$ cat src/rtl/uart_mmio_pkg.sv
`default_nettype none
// ============================================================================
// Module      : uart_mmio_pkg
// Description : Shared constants for the memory-mapped UART transmitter:
//               default register addresses, STATUS bit positions and the
//               serialiser state encoding.
// Revision    : 1.0 - initial release
// ============================================================================
package uart_mmio_pkg;

    // Default word addresses of the three registers
    localparam logic [7:0] DATA_ADDR_DEF = 8'hFF;
    localparam logic [7:0] STAT_ADDR_DEF = 8'hFE;
    localparam logic [7:0] DIV_ADDR_DEF  = 8'hFD;

    // STATUS register bit positions
    localparam int STAT_BUSY   = 0;
    localparam int STAT_FULL   = 1;
    localparam int STAT_EMPTY  = 2;
    localparam int STAT_OVF    = 3;
    localparam int STAT_CNT_LO = 4;
    localparam int STAT_CNT_HI = 7;

    // Serialiser states
    typedef enum logic [1:0] {
        ST_IDLE  = 2'd0,
        ST_START = 2'd1,
        ST_DATA  = 2'd2,
        ST_STOP  = 2'd3
    } tx_state_e;

endpackage
`default_nettype wire

$ cat src/rtl/byte_fifo.sv
`default_nettype none
// ============================================================================
// Module      : byte_fifo
// Description : Synchronous 8-bit FIFO. A push while full is accepted only
//               when a pop happens in the same cycle. Pops while empty are
//               ignored. dout shows the head entry whenever not empty.
// Revision    : 1.0 - initial release
// ============================================================================
module byte_fifo #(
    parameter int DEPTH = 8
) (
    input  logic       clock,
    input  logic       clear,
    input  logic       push,
    input  logic       pop,
    input  logic [7:0] din,
    output logic [7:0] dout,
    output logic [3:0] count,
    output logic       full,
    output logic       empty
);

    localparam int PTR_W = (DEPTH > 1) ? $clog2(DEPTH) : 1;

    logic [7:0]       mem_q [DEPTH];
    logic [7:0]       mem_d [DEPTH];
    logic [PTR_W-1:0] wr_ptr_q, wr_ptr_d;
    logic [PTR_W-1:0] rd_ptr_q, rd_ptr_d;
    logic [3:0]       count_q, count_d;
    logic             accept;
    logic             pop_ok;

    assign full  = (count_q == 4'(DEPTH));
    assign empty = (count_q == 4'd0);
    assign count = count_q;
    assign dout  = mem_q[rd_ptr_q];

    // Next-state for storage, pointers (wrapping by width) and occupancy
    always_comb begin
        pop_ok   = pop && !empty;
        accept   = push && (!full || pop_ok);
        mem_d    = mem_q;
        wr_ptr_d = wr_ptr_q;
        rd_ptr_d = rd_ptr_q;
        count_d  = count_q;
        if (accept) begin
            mem_d[wr_ptr_q] = din;
            wr_ptr_d        = wr_ptr_q + PTR_W'(1);
        end
        if (pop_ok) begin
            rd_ptr_d = rd_ptr_q + PTR_W'(1);
        end
        case ({accept, pop_ok})
            2'b10:   count_d = count_q + 4'd1;
            2'b01:   count_d = count_q - 4'd1;
            default: count_d = count_q;
        endcase
    end

    // Pointer and count registers with synchronous clear
    always_ff @(posedge clock) begin
        if (clear) begin
            wr_ptr_q <= '0;
            rd_ptr_q <= '0;
            count_q  <= '0;
        end else begin
            wr_ptr_q <= wr_ptr_d;
            rd_ptr_q <= rd_ptr_d;
            count_q  <= count_d;
        end
    end

    // Storage array; contents are don't-care until written
    always_ff @(posedge clock) begin
        mem_q <= mem_d;
    end

endmodule
`default_nettype wire

$ cat src/rtl/mmio_uart_tx.sv
`default_nettype none
// ============================================================================
// Module      : mmio_uart_tx
// Description : Memory-mapped console transmitter. Stores to TXDATA queue a
//               byte which is sent as UART 8N1; STATUS and DIVISOR are
//               readable through a registered read port.
// Revision    : 1.0 - initial release
// ============================================================================
module mmio_uart_tx
    import uart_mmio_pkg::*;
#(
    parameter int         FIFO_DEPTH = 8,
    parameter logic [15:0] DIV_RESET = 16'd16,
    parameter logic [7:0] DATA_ADDR  = DATA_ADDR_DEF,
    parameter logic [7:0] STAT_ADDR  = STAT_ADDR_DEF,
    parameter logic [7:0] DIV_ADDR   = DIV_ADDR_DEF
) (
    input  logic        clock,
    input  logic        clear,
    input  logic [7:0]  addr,
    input  logic [31:0] wdata,
    input  logic        wren,
    output logic [31:0] rdata,
    output logic        tx,
    output logic        busy
);

    tx_state_e   state_q, state_d;
    logic [15:0] divisor_q, divisor_d;
    logic [15:0] bit_div_q, bit_div_d;
    logic [15:0] cnt_q, cnt_d;
    logic [2:0]  idx_q, idx_d;
    logic [7:0]  shift_q, shift_d;
    logic        tx_q, tx_d;
    logic        busy_q, busy_d;
    logic        ovf_q, ovf_d;
    logic [31:0] rdata_q, rdata_d;

    logic        wr_data, wr_div, wr_stat;
    logic        fifo_pop;
    logic [7:0]  fifo_dout;
    logic [3:0]  fifo_count;
    logic        fifo_full, fifo_empty;
    logic        cnt_last;
    logic        start_frame;
    logic [15:0] unused_wdata;

    assign unused_wdata = wdata[31:16];

    assign wr_data = wren && (addr == DATA_ADDR);
    assign wr_div  = wren && (addr == DIV_ADDR);
    assign wr_stat = wren && (addr == STAT_ADDR);

    assign rdata = rdata_q;
    assign tx    = tx_q;
    assign busy  = busy_q;

    byte_fifo #(
        .DEPTH (FIFO_DEPTH)
    ) u_fifo (
        .clock (clock),
        .clear (clear),
        .push  (wr_data),
        .pop   (fifo_pop),
        .din   (wdata[7:0]),
        .dout  (fifo_dout),
        .count (fifo_count),
        .full  (fifo_full),
        .empty (fifo_empty)
    );

    // Serialiser next-state: bit timing, frame sequencing and FIFO pop
    always_comb begin
        state_d     = state_q;
        bit_div_d   = bit_div_q;
        cnt_d       = cnt_q;
        idx_d       = idx_q;
        shift_d     = shift_q;
        tx_d        = tx_q;
        busy_d      = busy_q;
        start_frame = 1'b0;
        cnt_last    = (cnt_q == bit_div_q - 16'd1);
        case (state_q)
            ST_IDLE: begin
                start_frame = !fifo_empty;
            end
            ST_START: begin
                if (cnt_last) begin
                    cnt_d   = '0;
                    idx_d   = '0;
                    tx_d    = shift_q[0];
                    state_d = ST_DATA;
                end else begin
                    cnt_d = cnt_q + 16'd1;
                end
            end
            ST_DATA: begin
                if (cnt_last) begin
                    cnt_d = '0;
                    if (idx_q == 3'd7) begin
                        tx_d    = 1'b1;
                        state_d = ST_STOP;
                    end else begin
                        idx_d = idx_q + 3'd1;
                        tx_d  = shift_q[idx_q + 3'd1];
                    end
                end else begin
                    cnt_d = cnt_q + 16'd1;
                end
            end
            default: begin
                if (cnt_last) begin
                    cnt_d = '0;
                    if (!fifo_empty) begin
                        start_frame = 1'b1;
                    end else begin
                        tx_d    = 1'b1;
                        busy_d  = 1'b0;
                        state_d = ST_IDLE;
                    end
                end else begin
                    cnt_d = cnt_q + 16'd1;
                end
            end
        endcase
        // The divisor in force now is frozen for the whole new frame
        if (start_frame) begin
            shift_d   = fifo_dout;
            bit_div_d = divisor_q;
            cnt_d     = '0;
            tx_d      = 1'b0;
            busy_d    = 1'b1;
            state_d   = ST_START;
        end
        fifo_pop = start_frame;
    end

    // Register writes, overflow tracking and the read mux
    always_comb begin
        divisor_d = divisor_q;
        ovf_d     = ovf_q;
        rdata_d   = '0;
        if (wr_div) begin
            divisor_d = (wdata[15:0] == 16'd0) ? 16'd1 : wdata[15:0];
        end
        if (wr_stat && wdata[STAT_OVF]) begin
            ovf_d = 1'b0;
        end
        if (wr_data && fifo_full && !fifo_pop) begin
            ovf_d = 1'b1;
        end
        if (addr == STAT_ADDR) begin
            rdata_d[STAT_BUSY]                = busy_q;
            rdata_d[STAT_FULL]                = fifo_full;
            rdata_d[STAT_EMPTY]               = fifo_empty;
            rdata_d[STAT_OVF]                 = ovf_q;
            rdata_d[STAT_CNT_HI:STAT_CNT_LO]  = fifo_count;
        end else if (addr == DIV_ADDR) begin
            rdata_d = {16'd0, divisor_q};
        end
    end

    // All state registers with synchronous active-high clear
    always_ff @(posedge clock) begin
        if (clear) begin
            state_q   <= ST_IDLE;
            divisor_q <= DIV_RESET;
            bit_div_q <= DIV_RESET;
            cnt_q     <= '0;
            idx_q     <= '0;
            shift_q   <= '0;
            tx_q      <= 1'b1;
            busy_q    <= 1'b0;
            ovf_q     <= 1'b0;
            rdata_q   <= '0;
        end else begin
            state_q   <= state_d;
            divisor_q <= divisor_d;
            bit_div_q <= bit_div_d;
            cnt_q     <= cnt_d;
            idx_q     <= idx_d;
            shift_q   <= shift_d;
            tx_q      <= tx_d;
            busy_q    <= busy_d;
            ovf_q     <= ovf_d;
            rdata_q   <= rdata_d;
        end
    end

endmodule
`default_nettype wire

$ cat config.mk
export PLATFORM = ihp-sg13g2
export DESIGN_NAME = mmio_uart_tx
export DESIGN_NICKNAME = d
export VERILOG_FILES = /design/src/rtl/uart_mmio_pkg.sv /design/src/rtl/byte_fifo.sv /design/src/rtl/mmio_uart_tx.sv
export SDC_FILE = /design/constraint.sdc
export NUM_CORES = 1
export LEC_CHECK = 0
export BUFFER_PORTS_ARGS = -buffer_cell sg13g2_buf_2
export CAP_MARGIN = 5
export CORE_ASPECT_RATIO = 1.2
export CORE_UTILIZATION = 40
export CTS_CLUSTER_SIZE = 8
export DETAILED_ROUTE_END_ITERATION = 10
export PLACE_DENSITY_LB_ADDON = 0.15
export SLEW_MARGIN = 5
export SYNTH_ARGS = -nofsm -noshare
export SYNTH_HDL_FRONTEND = slang
export SYNTH_SLANG_ARGS = --single-unit
$ cat constraint.sdc
create_clock -name clock -period 2.4 [get_ports clock]
set_input_delay 0.12 -clock clock [delete_from_list [all_inputs] [get_ports clock]]
set_output_delay 0.12 -clock clock [all_outputs]
set_load 0.03 [all_outputs]
==> run metrics, run 1 <==
Clock transition at path regs roughly 0.030 ns; worst vdd rail ir drop between 7 and 8 mV; Skew-Pair Late Insertion Delay ~0.37 ns; detailed-route via count 5456; TritonCTS clock tree built; Final setup viols 0; initial core utilization 40.9%; DR pass1 iterations 4; number of library cell types mapped by synthesis 36; final WL 24.7 mm; Worst-Margin Slew roughly 0.43 ns; WS Path Type register to register; Synth Area per Inst just under 20 um^2; vias per cell 5.41; H-tree Lvls 5; DR iter-0 viols roughly 210; sequential element share of the synthesized area 52.2%; DRC errors left 0; max-fanout violation count 1; status finished, violations left; Worst EP required around 2.7 ns; antenna-violating nets left 0; overall fraction of global-route tracks in use roughly 6.6%; Max-cap violations 0; DIE HEIGHT between 200 and 250 um; Crit. End Element register; gr ovfl total 0; hpwl dp 18.4 mm; Power Density between 400 and 500 mW/mm^2; crit path DAT 2.46 ns; die footprint 0.0507 mm^2; proportion of layout cells with a drive suffix above 1 11.7%; Lkg Pwr 1200 nW; first-pass GRT wire length 38.5 mm; post-synthesis cell count 748; Top FF cell, synth dfrbpq_1; vias in the first global route approximately 5700; Core Box Area 0.0353 mm^2; fin crit period 2.22 ns; Startpoint Class register; CTS root buffer buf_8; Placed Cells 936; setup TNS 0 ns; Post-Syn Area between 0.01 and 0.015 mm^2; Inserted Clock Buffers 49; Yosys warnings 1; io pins 77; drt wl/cell approximately 24 um; Area Overhead vs Synth 21.9%; initial antenna violation count 0; # diodes 0; total power around 0.0078 W; gp weighted congestion about 0.46; final hold viol count 0; f_max 0.451 GHz; standard-cell row count 54; hold crit path type input port to register; relative max-transition margin 83.0%; clock skew just over 0.009 ns; flops & latches, synth 154; CTS sink cnt around 150; largest net degree at the start of global routing 17; Cell Count, Final, Fillers Out 1008; number of I/O port buffers 44; Final Slew Violations 0; Well Taps 0; failing checks fanout limit; Final nets 1047; clk buf depth 3; unrepaired setup endpoints after global routing false; Die Width between 200 and 250 um; CP Max Fanout 8; Final Cycle Share 92.3%
cells in the final DEF, fill, tap and decap left out, types with 15 or more instances in the layout:
cell type | synthesis | final
and2_1 | 43 | 43
dfrbpq_1 | 154 | 154
dlygate4sd3_1 | 0 | 16
nor2b_1 | 25 | 25
nand2_1 | 52 | 52
a21oi_1 | 36 | 36
nor2_1 | 51 | 51
buf_8 | 5 | 33
nand3_1 | 16 | 16
mux2_1 | 93 | 93
mux4_1 | 17 | 17
buf_2 | 9 | 57
nor3_1 | 27 | 27
buf_16 | 0 | 16
inv_1 | 19 | 25
xnor2_1 | 16 | 16
xor2_1 | 15 | 15
tiehi | 1 | 154
buf_1 | 65 | 47
tielo | 1 | 16
a22oi_1 | 18 | 18
power by group:
| group | total, W | internal [W] | switching [W] |
|---|---|---|---|
| registers | 0.00375 | 0.00366 | 0.0000866 |
| clock network | 0.00286 | 0.00198 | 0.000877 |
| logic | 0.00116 | 0.000641 | 0.000521 |
timing repair:
item	4_1_cts	5_1_grt
setup buffers	0	1
hold buffers	16	0
endpoints found under the setup margin	0	32
resized for setup	0	1
endpoints found under the hold margin	24	0
state kept, by name (all words and copies together), names as in the netlist, 2 cells and up:
register and flops:
u_fifo.mem_q 64, bit_div_q 16, cnt_q 16, divisor_q 16, rdata 16, shift_q 8
u_fifo.count 4, idx_q 3, u_fifo.rd_ptr_q 3, u_fifo.wr_ptr_q 3, state_q 2
synthesized netlist by cell type, drive strengths merged (3+ instances only):
cell | count | share of area (%)
nand3 | 16 | 1.0
or2 | 3 | 0.19
buf | 86 | 5.4
inv | 19 | 0.72
nor3 | 29 | 1.9
or3 | 4 | 0.35
o21ai | 14 | 0.88
a22oi | 18 | 1.4
nand4 | 10 | 0.75
and3 | 5 | 0.44
and2 | 43 | 2.7
nor2b | 26 | 1.7
xor2 | 15 | 1.5
nand3b | 6 | 0.53
a21oi | 37 | 2.4
and4 | 5 | 0.50
nor2 | 51 | 2.6
dfrbpq | 154 | 52
or4 | 4 | 0.40
mux2 | 93 | 12
nand2b | 4 | 0.25
nor4 | 13 | 1.3
xnor2 | 16 | 1.6
a21o | 5 | 0.44
nand2 | 52 | 2.6
mux4 | 17 | 4.5
area by class of cell:
cell class	instances	area (um^2)
Clock buffer	49	1500
Clock inverter	6	32.7
Fill cell	2001	17700
Inverter	19	103
Multi-Input combinational cell	487	6020
Sequential cell	154	7540
Tie cell	170	1230
Timing Repair Buffer	123	1160
per-stage QoR:
stage / hold WS [ns] / setup slack, ns / util [%] / area, um^2
6_report: 0.0288 / 0.185 / 49.9 / 17600
4_1_cts: 0.0133 / 0.0814 / 49.8 / 17600
2_1_floorplan: 0.226 / 0.387 / - / 15700
3_3_place_gp: 0.278 / 0.164 / 44.7 / 15800
5_1_grt: 0.0399 / 0.00656 / 49.9 / 17600
3_5_place_dp: 0.278 / 0.101 / 44.7 / 15800
final timing paths:
kind | to | cells after the start | start | slack [ns]
worst max-delay path | u_fifo.mem_q[7] | 11 | bit_div_q[4] | 0.18
worst max register to register | u_fifo.mem_q[7] | 11 | bit_div_q[4] | 0.18
worst min-delay path | rdata[0] | 3 | clear | 0.03
worst min register to register | rdata[9] | 1 | divisor_q[9] | 0.28
per-layer routing:
metal	vias up	global-route usage (%)	wire (um)
Metal1	3048	-	-
Metal4	0	0.121	281
Metal5	-	0	0
Metal2	2374	17.2	14300
Metal3	34	9.97	10100
critical path, cell delays in order, from the launching register on:
cell and delay, ns:
dfrbpq_1 0.23, nor4_2 0.19, buf_2 0.15, nand3_1 0.14, mux2_1 0.15, a22oi_1 0.17
and4_1 0.23, a21oi_2 0.17, buf_2 0.15, or4_1 0.18, buf_2 0.16, mux2_1 0.16
cells by family after synthesis:
| group | synth area share, % |
|---|---|
| multiplexers | 16.2 |
| other | 0.101 |
| AND/OR/NAND/NOR | 17.2 |
| AO/OA/AOI/OAI | 5.13 |
| XOR/XNOR | 3.12 |
| buffers and inverters | 6.07 |
| flip-flops | 52.2 |
Power figures use the tool's default switching activity.
==> run 2, diff against run 1 <==
Settings changed: ABC_AREA set to 1.
==> run metrics, run 2 <==
total power 0.00770 W (-0.93%); max-fanout violation count 1 (unchanged); synth top area cells dfrbpq_1 (55%), o21ai_1 (8.5%), nand2_1 (7.9%); Core Box Area 0.0338 mm^2 (-4.0%); gp weighted congestion 0.444 (-2.9%); number of library cell types mapped by synthesis 34 (-5.6%); largest net degree at the start of global routing 17 (unchanged); final hold viol count 0 (unchanged); proportion of layout cells with a drive suffix above 1 18.3% (+6.6 points); Top FF cell, synth dfrbpq_1; overall fraction of global-route tracks in use 7.69% (+1.0 points); Metal3 WL 10.6 mm (+5.4%); CP Max Fanout 5 (-3); clock power share 37.3% (+0.5 points); synth cell count leaders dfrbpq_1 (154), nand2_1 (151), o21ai_1 (129); initial core utilization 40.8% (-0.12 points); io pins 77 (unchanged); sequential power share 47.9% (-0.3 points); Metal2 wire length 16.4 mm (+15%); Crit. End Element register; initial antenna violation count 0 (unchanged); Final Slew Violations 0 (unchanged); fin crit period 2.46 ns (+0.246 ns); clk buf depth 3 (unchanged); crit path DAT 2.70 ns (+0.24 ns); Skew-Pair Late Insertion Delay 0.37 ns (about the same); f_max 0.406 GHz (-10%); Logic pwr share 14.8% (-0.2 points); Well Taps 0 (unchanged); drt wl/cell 22.4 um (-8.5%); H-tree Lvls 5 (unchanged); WHS 0.0164 ns (-0.0124 ns); Power Internal 0.00608 W (-3.2%); most frequent cells in the layout tiehi (154), dfrbpq_1 (153), o21ai_1 (129), nand2_1 (119), inv_1 (102); post-synthesis cell count 891 (+19%); WS Path Type register to register; Final WS setup -0.0607 ns (-0.246 ns); Die Width 205 um (-1.8%); Final nets 1287 (+23%); status finished, violations left; unrepaired setup endpoints after global routing true; vias per cell 5.31 (-1.8%); Power Density 417 mW/mm^2 (-5.5%); vias in the first global route 6625 (+15%); worst vdd rail ir drop 6.78 mV (-9.5%); Max-cap violations 0 (unchanged); hold crit path type input port to register; routed length on Metal4 935 um (+230%); first-pass GRT wire length 43.3 mm (+12%); antenna-violating nets left 0 (unchanged); clock skew 0.00784 ns (-0.00145 ns); flops & latches, synth 154 (unchanged); hpwl dp 20.6 mm (+12%); Final Cycle Share 103% (+10 points); DR pass1 iterations 5 (+1); most common cell after layout, fill and taps aside tiehi; sequential element share of the synthesized area 54.6% (+2.4 points); TritonCTS clock tree built; largest register by flop count u_fifo.mem_q; Synth area leader dfrbpq_1; CTS sink cnt 154 (unchanged); Clock transition at path regs 0.03 ns (about the same); Sw Pwr 0.00161 W (+8.8%); Final setup viols 77 (+77); Worst EP required 2.64 ns (about the same); Post-Syn Area 0.0138 mm^2 (-4.3%); gr ovfl total 0 (unchanged); number of I/O port buffers 44 (unchanged); Inserted Clock Buffers 49 (unchanged); failing checks fanout limit, setup timing; Synth Area per Inst 15.5 um^2 (-20%); top-count cell post-synth dfrbpq_1; CTS root buffer buf_8; Area Overhead vs Synth 33.5%; Placed Cells 1156 (+24%); DR iter-0 viols 346 (+67%); die footprint 0.0488 mm^2 (-3.6%); Top Layer Used Metal4; relative max-transition margin 87.5% (+4.5 points); DIE HEIGHT 239 um (-1.9%); Cell Count, Final, Fillers Out 1248 (+24%); Yosys warnings 1 (unchanged); DRC errors left 0 (unchanged); Worst-Margin Slew 0.314 ns (-0.112 ns); fill cell count 1910 (-4.5%); final WL 28.0 mm (+13%); Lkg Pwr 1070 nW (-11%); Startpoint Class register; # diodes 0 (unchanged); setup TNS -1.80 ns (-1.80 ns); post-synth top area share 54.6% (+2.4 points); switch share 21.0% (+1.9 points); detailed-route via count 6631 (+22%); standard-cell row count 53 (-1.9%); Largest register FFs 64 (unchanged)
[run 2: worst paths after layout]
check / startpoint / endpoint / slack, ns / cells past startpoint
worst max-delay path: bit_div_q[1] / u_fifo.mem_q[16] / -0.06 / 21
worst min-delay path: wdata[2] / u_fifo.mem_q[58] / 0.02 / 3
worst max register to register: bit_div_q[1] / u_fifo.mem_q[16] / -0.06 / 21
worst min register to register: u_fifo.mem_q[61] / u_fifo.mem_q[61] / 0.29 / 2
[run 2: what timing repair did]
item / CTS / global route
cloned: 0 / 0
setup buffers: 12 / 12
pin swaps: 9 / 16
endpoints found under the hold margin: 19 / 0
hold buffers: 19 / 0
setup endpoints to repair: 56 / 119
gates resized for setup: 21 / 74
[run 2: power by group through the flow]
stage               Clock, W  Sequential [W]  Combinational [W]
floorplan                  0         0.00370           0.000609
global placement           0         0.00372           0.000924
detailed placement         0         0.00372           0.000934
CTS                  0.00291         0.00369            0.00101
global route         0.00303         0.00370            0.00126
finish               0.00287         0.00369            0.00114
[run 2: cell type report]
type	instances	area (um^2)	area share, %
repair buffers	188	2140	11.6
clock buffers	49	1500	8.15
multi-input cells	579	5420	29.4
clock inverters	6	32.7	0.177
tie cells	170	1230	6.69
flip-flops and latches	154	7550	40.9
inverters	102	573	3.11
[run 2: critical path: stages (launching register included)]
cell	delay (ns)
dfrbpq_2	0.18
nor2_2	0.07
nand4_1	0.13
buf_2	0.13
nor3_2	0.09
nand4_1	0.19
nor3_2	0.18
buf_1	0.12
inv_2	0.03
nand2_2	0.03
xnor2_1	0.10
nand3_1	0.11
nor2_2	0.09
nand3_1	0.09
buf_4	0.10
nand4_1	0.08
nand2_2	0.08
nor2_2	0.11
nand3_1	0.12
buf_4	0.12
buf_2	0.09
o21ai_1	0.08
[run 2: metrics by stage]
stage	area, um^2	setup slack (ns)	utilization, %
final	18400	-0.0607	54.5
after global routing	18400	-0.322	54.5
after CTS	18000	-0.0132	53.2
after detailed placement	15900	-0.0626	47.1
after global placement	15900	0.0157	47.1
after floorplan	15000	0.183	-
[run 2: per-layer routing]
layer,up-vias,track usage [%]
Metal4,0,0.153
Metal3,134,11.0
Metal5,-,0
Metal2,2897,20.6
Metal1,3600,-
[run 2: cell families (layout without fill, tap and decap cells)]
logic type / after synthesis / in the layout / share of synthesized area (%)
mux: 4 / 4 / 0.525
buf+inv: 156 / 345 / 7.84
flops: 154 / 154 / 54.6
xor+xnor: 15 / 15 / 1.58
compound gates: 200 / 200 / 13.9
other cells: 2 / 170 / 0.105
simple gates: 360 / 360 / 21.4
==> run 3, diff against run 2 <==
Clock period 2.4 ns to 2.7 ns, I/O delays scaled along.
==> run metrics, run 3 (same netlist as run 2, synthesis figures left out) <==
status finished, violations left; failing checks fanout limit; f_max 0.372 GHz (-8.5%); gp weighted congestion 0.445 (+0.27%); clk buf depth 3 (unchanged); switch share 21.1% (+0.081 points); clock skew 0.00715 ns (-0.000688 ns); Core Box Area 0.0338 mm^2 (unchanged); unrepaired setup endpoints after global routing true; hpwl dp 20.6 mm (+0.30%); Startpoint Class register; DRC errors left 0 (unchanged); standard-cell row count 53 (unchanged); CTS sink cnt 154 (unchanged); Sw Pwr 0.00145 W (-10%); largest register by flop count u_fifo.mem_q; gr ovfl total 0 (unchanged); initial antenna violation count 0 (unchanged); worst vdd rail ir drop 8.27 mV (+22%); Power Internal 0.00545 W (-10%); crit path DAT 2.92 ns (+0.22 ns); # diodes 0 (unchanged); antenna-violating nets left 0 (unchanged); overall fraction of global-route tracks in use 7.49% (-0.21 points); number of I/O port buffers 44 (unchanged); DR pass1 iterations 5 (unchanged); Inserted Clock Buffers 49 (unchanged); Final nets 1270 (-1.3%); vias per cell 5.37 (+1.1%); Area Overhead vs Synth 32.4%; Final Cycle Share 99.6% (-2.9 points); Lkg Pwr 1080 nW (+0.63%); drt wl/cell 22.7 um (+1.2%); routed length on Metal4 915 um (-2.1%); critical-path cell list nor2_2 > nand4_1 > nor3_2 > nand4_1 > nor3_2 > buf_1 > xnor2_1 > xnor2_1 > nand2_2 > nor2_2 > nand3_1 > buf_2 > nand4_1 > nand2_2 > nor2_2 > nand3_1 > buf_8 > buf_4 > o21ai_1; WHS 0.0542 ns (+0.0378 ns); initial core utilization 40.8% (unchanged); Crit. End Element register; relative max-transition margin 83.8% (-3.7 points); final WL 27.9 mm (-0.20%); max-fanout violation count 1 (unchanged); TritonCTS clock tree built; Worst-Margin Slew 0.406 ns (+0.0925 ns); most frequent cells in the layout tiehi (154), dfrbpq_1 (153), o21ai_1 (129), nand2_1 (127), inv_1 (103); Skew-Pair Late Insertion Delay 0.37 ns (about the same); Well Taps 0 (unchanged); Largest register FFs 64 (unchanged); Metal3 WL 10.9 mm (+2.2%); final hold viol count 0 (unchanged); vias in the first global route 6423 (-3.0%); Clock transition at path regs 0.03 ns (about the same); worst reg-to-reg setup slack 0.01 ns (+0.07 ns); proportion of layout cells with a drive suffix above 1 16.6% (-1.8 points); H-tree Lvls 5 (unchanged); Final setup viols 0 (-100%); clock power share 37.0% (-0.3 points); Die Width 205 um (unchanged); Max-cap violations 0 (unchanged); sequential power share 47.5% (-0.4 points); Max stage delay on crit path 0.19 ns (about the same); total power 0.00691 W (-10%); DR iter-0 viols 235 (-32%); most common cell after layout, fill and taps aside tiehi; CTS root buffer buf_8; Power Density 377 mW/mm^2 (-9.6%); slowest CP cell nand4_1; CP Max Fanout 6 (+1); largest net degree at the start of global routing 17 (unchanged); WS Path Type register to register; Final Slew Violations 0 (unchanged); Logic pwr share 15.5% (+0.7 points); Metal2 wire length 16.1 mm (-1.6%); fin crit period 2.69 ns (+0.230 ns); die footprint 0.0488 mm^2 (unchanged); io pins 77 (unchanged); hold crit path type input port to register; detailed-route via count 6615 (-0.24%); Worst EP required 2.93 ns (+0.29 ns); first-pass GRT wire length 42.0 mm (-3.1%); DIE HEIGHT 239 um (unchanged)
==> run 3: cell types whose count changed in the layout (fill, tap and decap cells not counted), sizes merged <==
| cell | delta |
|---|---|
| dlygate4sd3 | -1 |
| buf | -16 |
==> run 3: power by group through the flow <==
| stage | registers (W) | clock network [W] | logic (W) |
|---|---|---|---|
| 2_1_floorplan | 0.00329 | 0 | 0.000542 |
| 3_3_place_gp | 0.00330 | 0 | 0.000761 |
| 6_report | 0.00328 | 0.00256 | 0.00107 |
| 4_1_cts | 0.00328 | 0.00259 | 0.000788 |
| 5_1_grt | 0.00328 | 0.00269 | 0.00118 |
| 3_5_place_dp | 0.00330 | 0 | 0.000771 |
==> run 3: routing by layer <==
metal	GRT usage (%)	part of all wire (%)	up-vias
Metal5	0	0	-
Metal4	0.108	3.3	0
Metal3	10.8	39	140
Metal2	20.0	58	2900
Metal1	-	-	3575
==> run 3: final timing paths <==
check,to,cells past startpoint,startpoint
worst max register to register,u_fifo.mem_q[11],19,bit_div_q[1]
worst min-delay path,rdata[0],4,addr[0]
worst max-delay path,u_fifo.mem_q[11],19,bit_div_q[1]
worst min register to register,u_fifo.mem_q[31],2,u_fifo.mem_q[31]
==> run 3: cell type report <==
cell class	instances	area, um^2
fillers	1912	15500
flip-flops and latches	154	7550
multi-input cells	579	5320
clock buffers	49	1500
repair buffers	171	2080
tie cells	170	1230
inverters	102	582
clock inverters	6	32.7
==> run 3: critical path: cells and delay by family, from the launching register on <==
kind / cells / cell delay (ns)
simple gates: 12 / 1.55
flops: 1 / 0.18
compound gates: 1 / 0.10
buf+inv: 4 / 0.46
xor+xnor: 2 / 0.25
==> run 3: what timing repair did <==
item	4_1_cts	5_1_grt
setup endpoints to repair	2	112
hold buffers	17	1
endpoints found under the hold margin	17	1
pin swaps	1	24
cloned	0	0
resized for setup	0	106
setup buffers	3	42
==> run 3: per-stage QoR <==
step	std cells	setup WS [ns]	util [%]	area [um^2]	setup TNS, ns
3_3_place_gp	1115	0.104	45.7	15500	0
2_1_floorplan	1059	0.483	-	15000	0
4_1_cts	1190	0.0184	51.2	17300	0
5_1_grt	1231	-0.189	54.1	18300	-10.31
3_5_place_dp	1115	0.0220	45.7	15500	0
6_report	1231	0.00958	54.1	18300	0
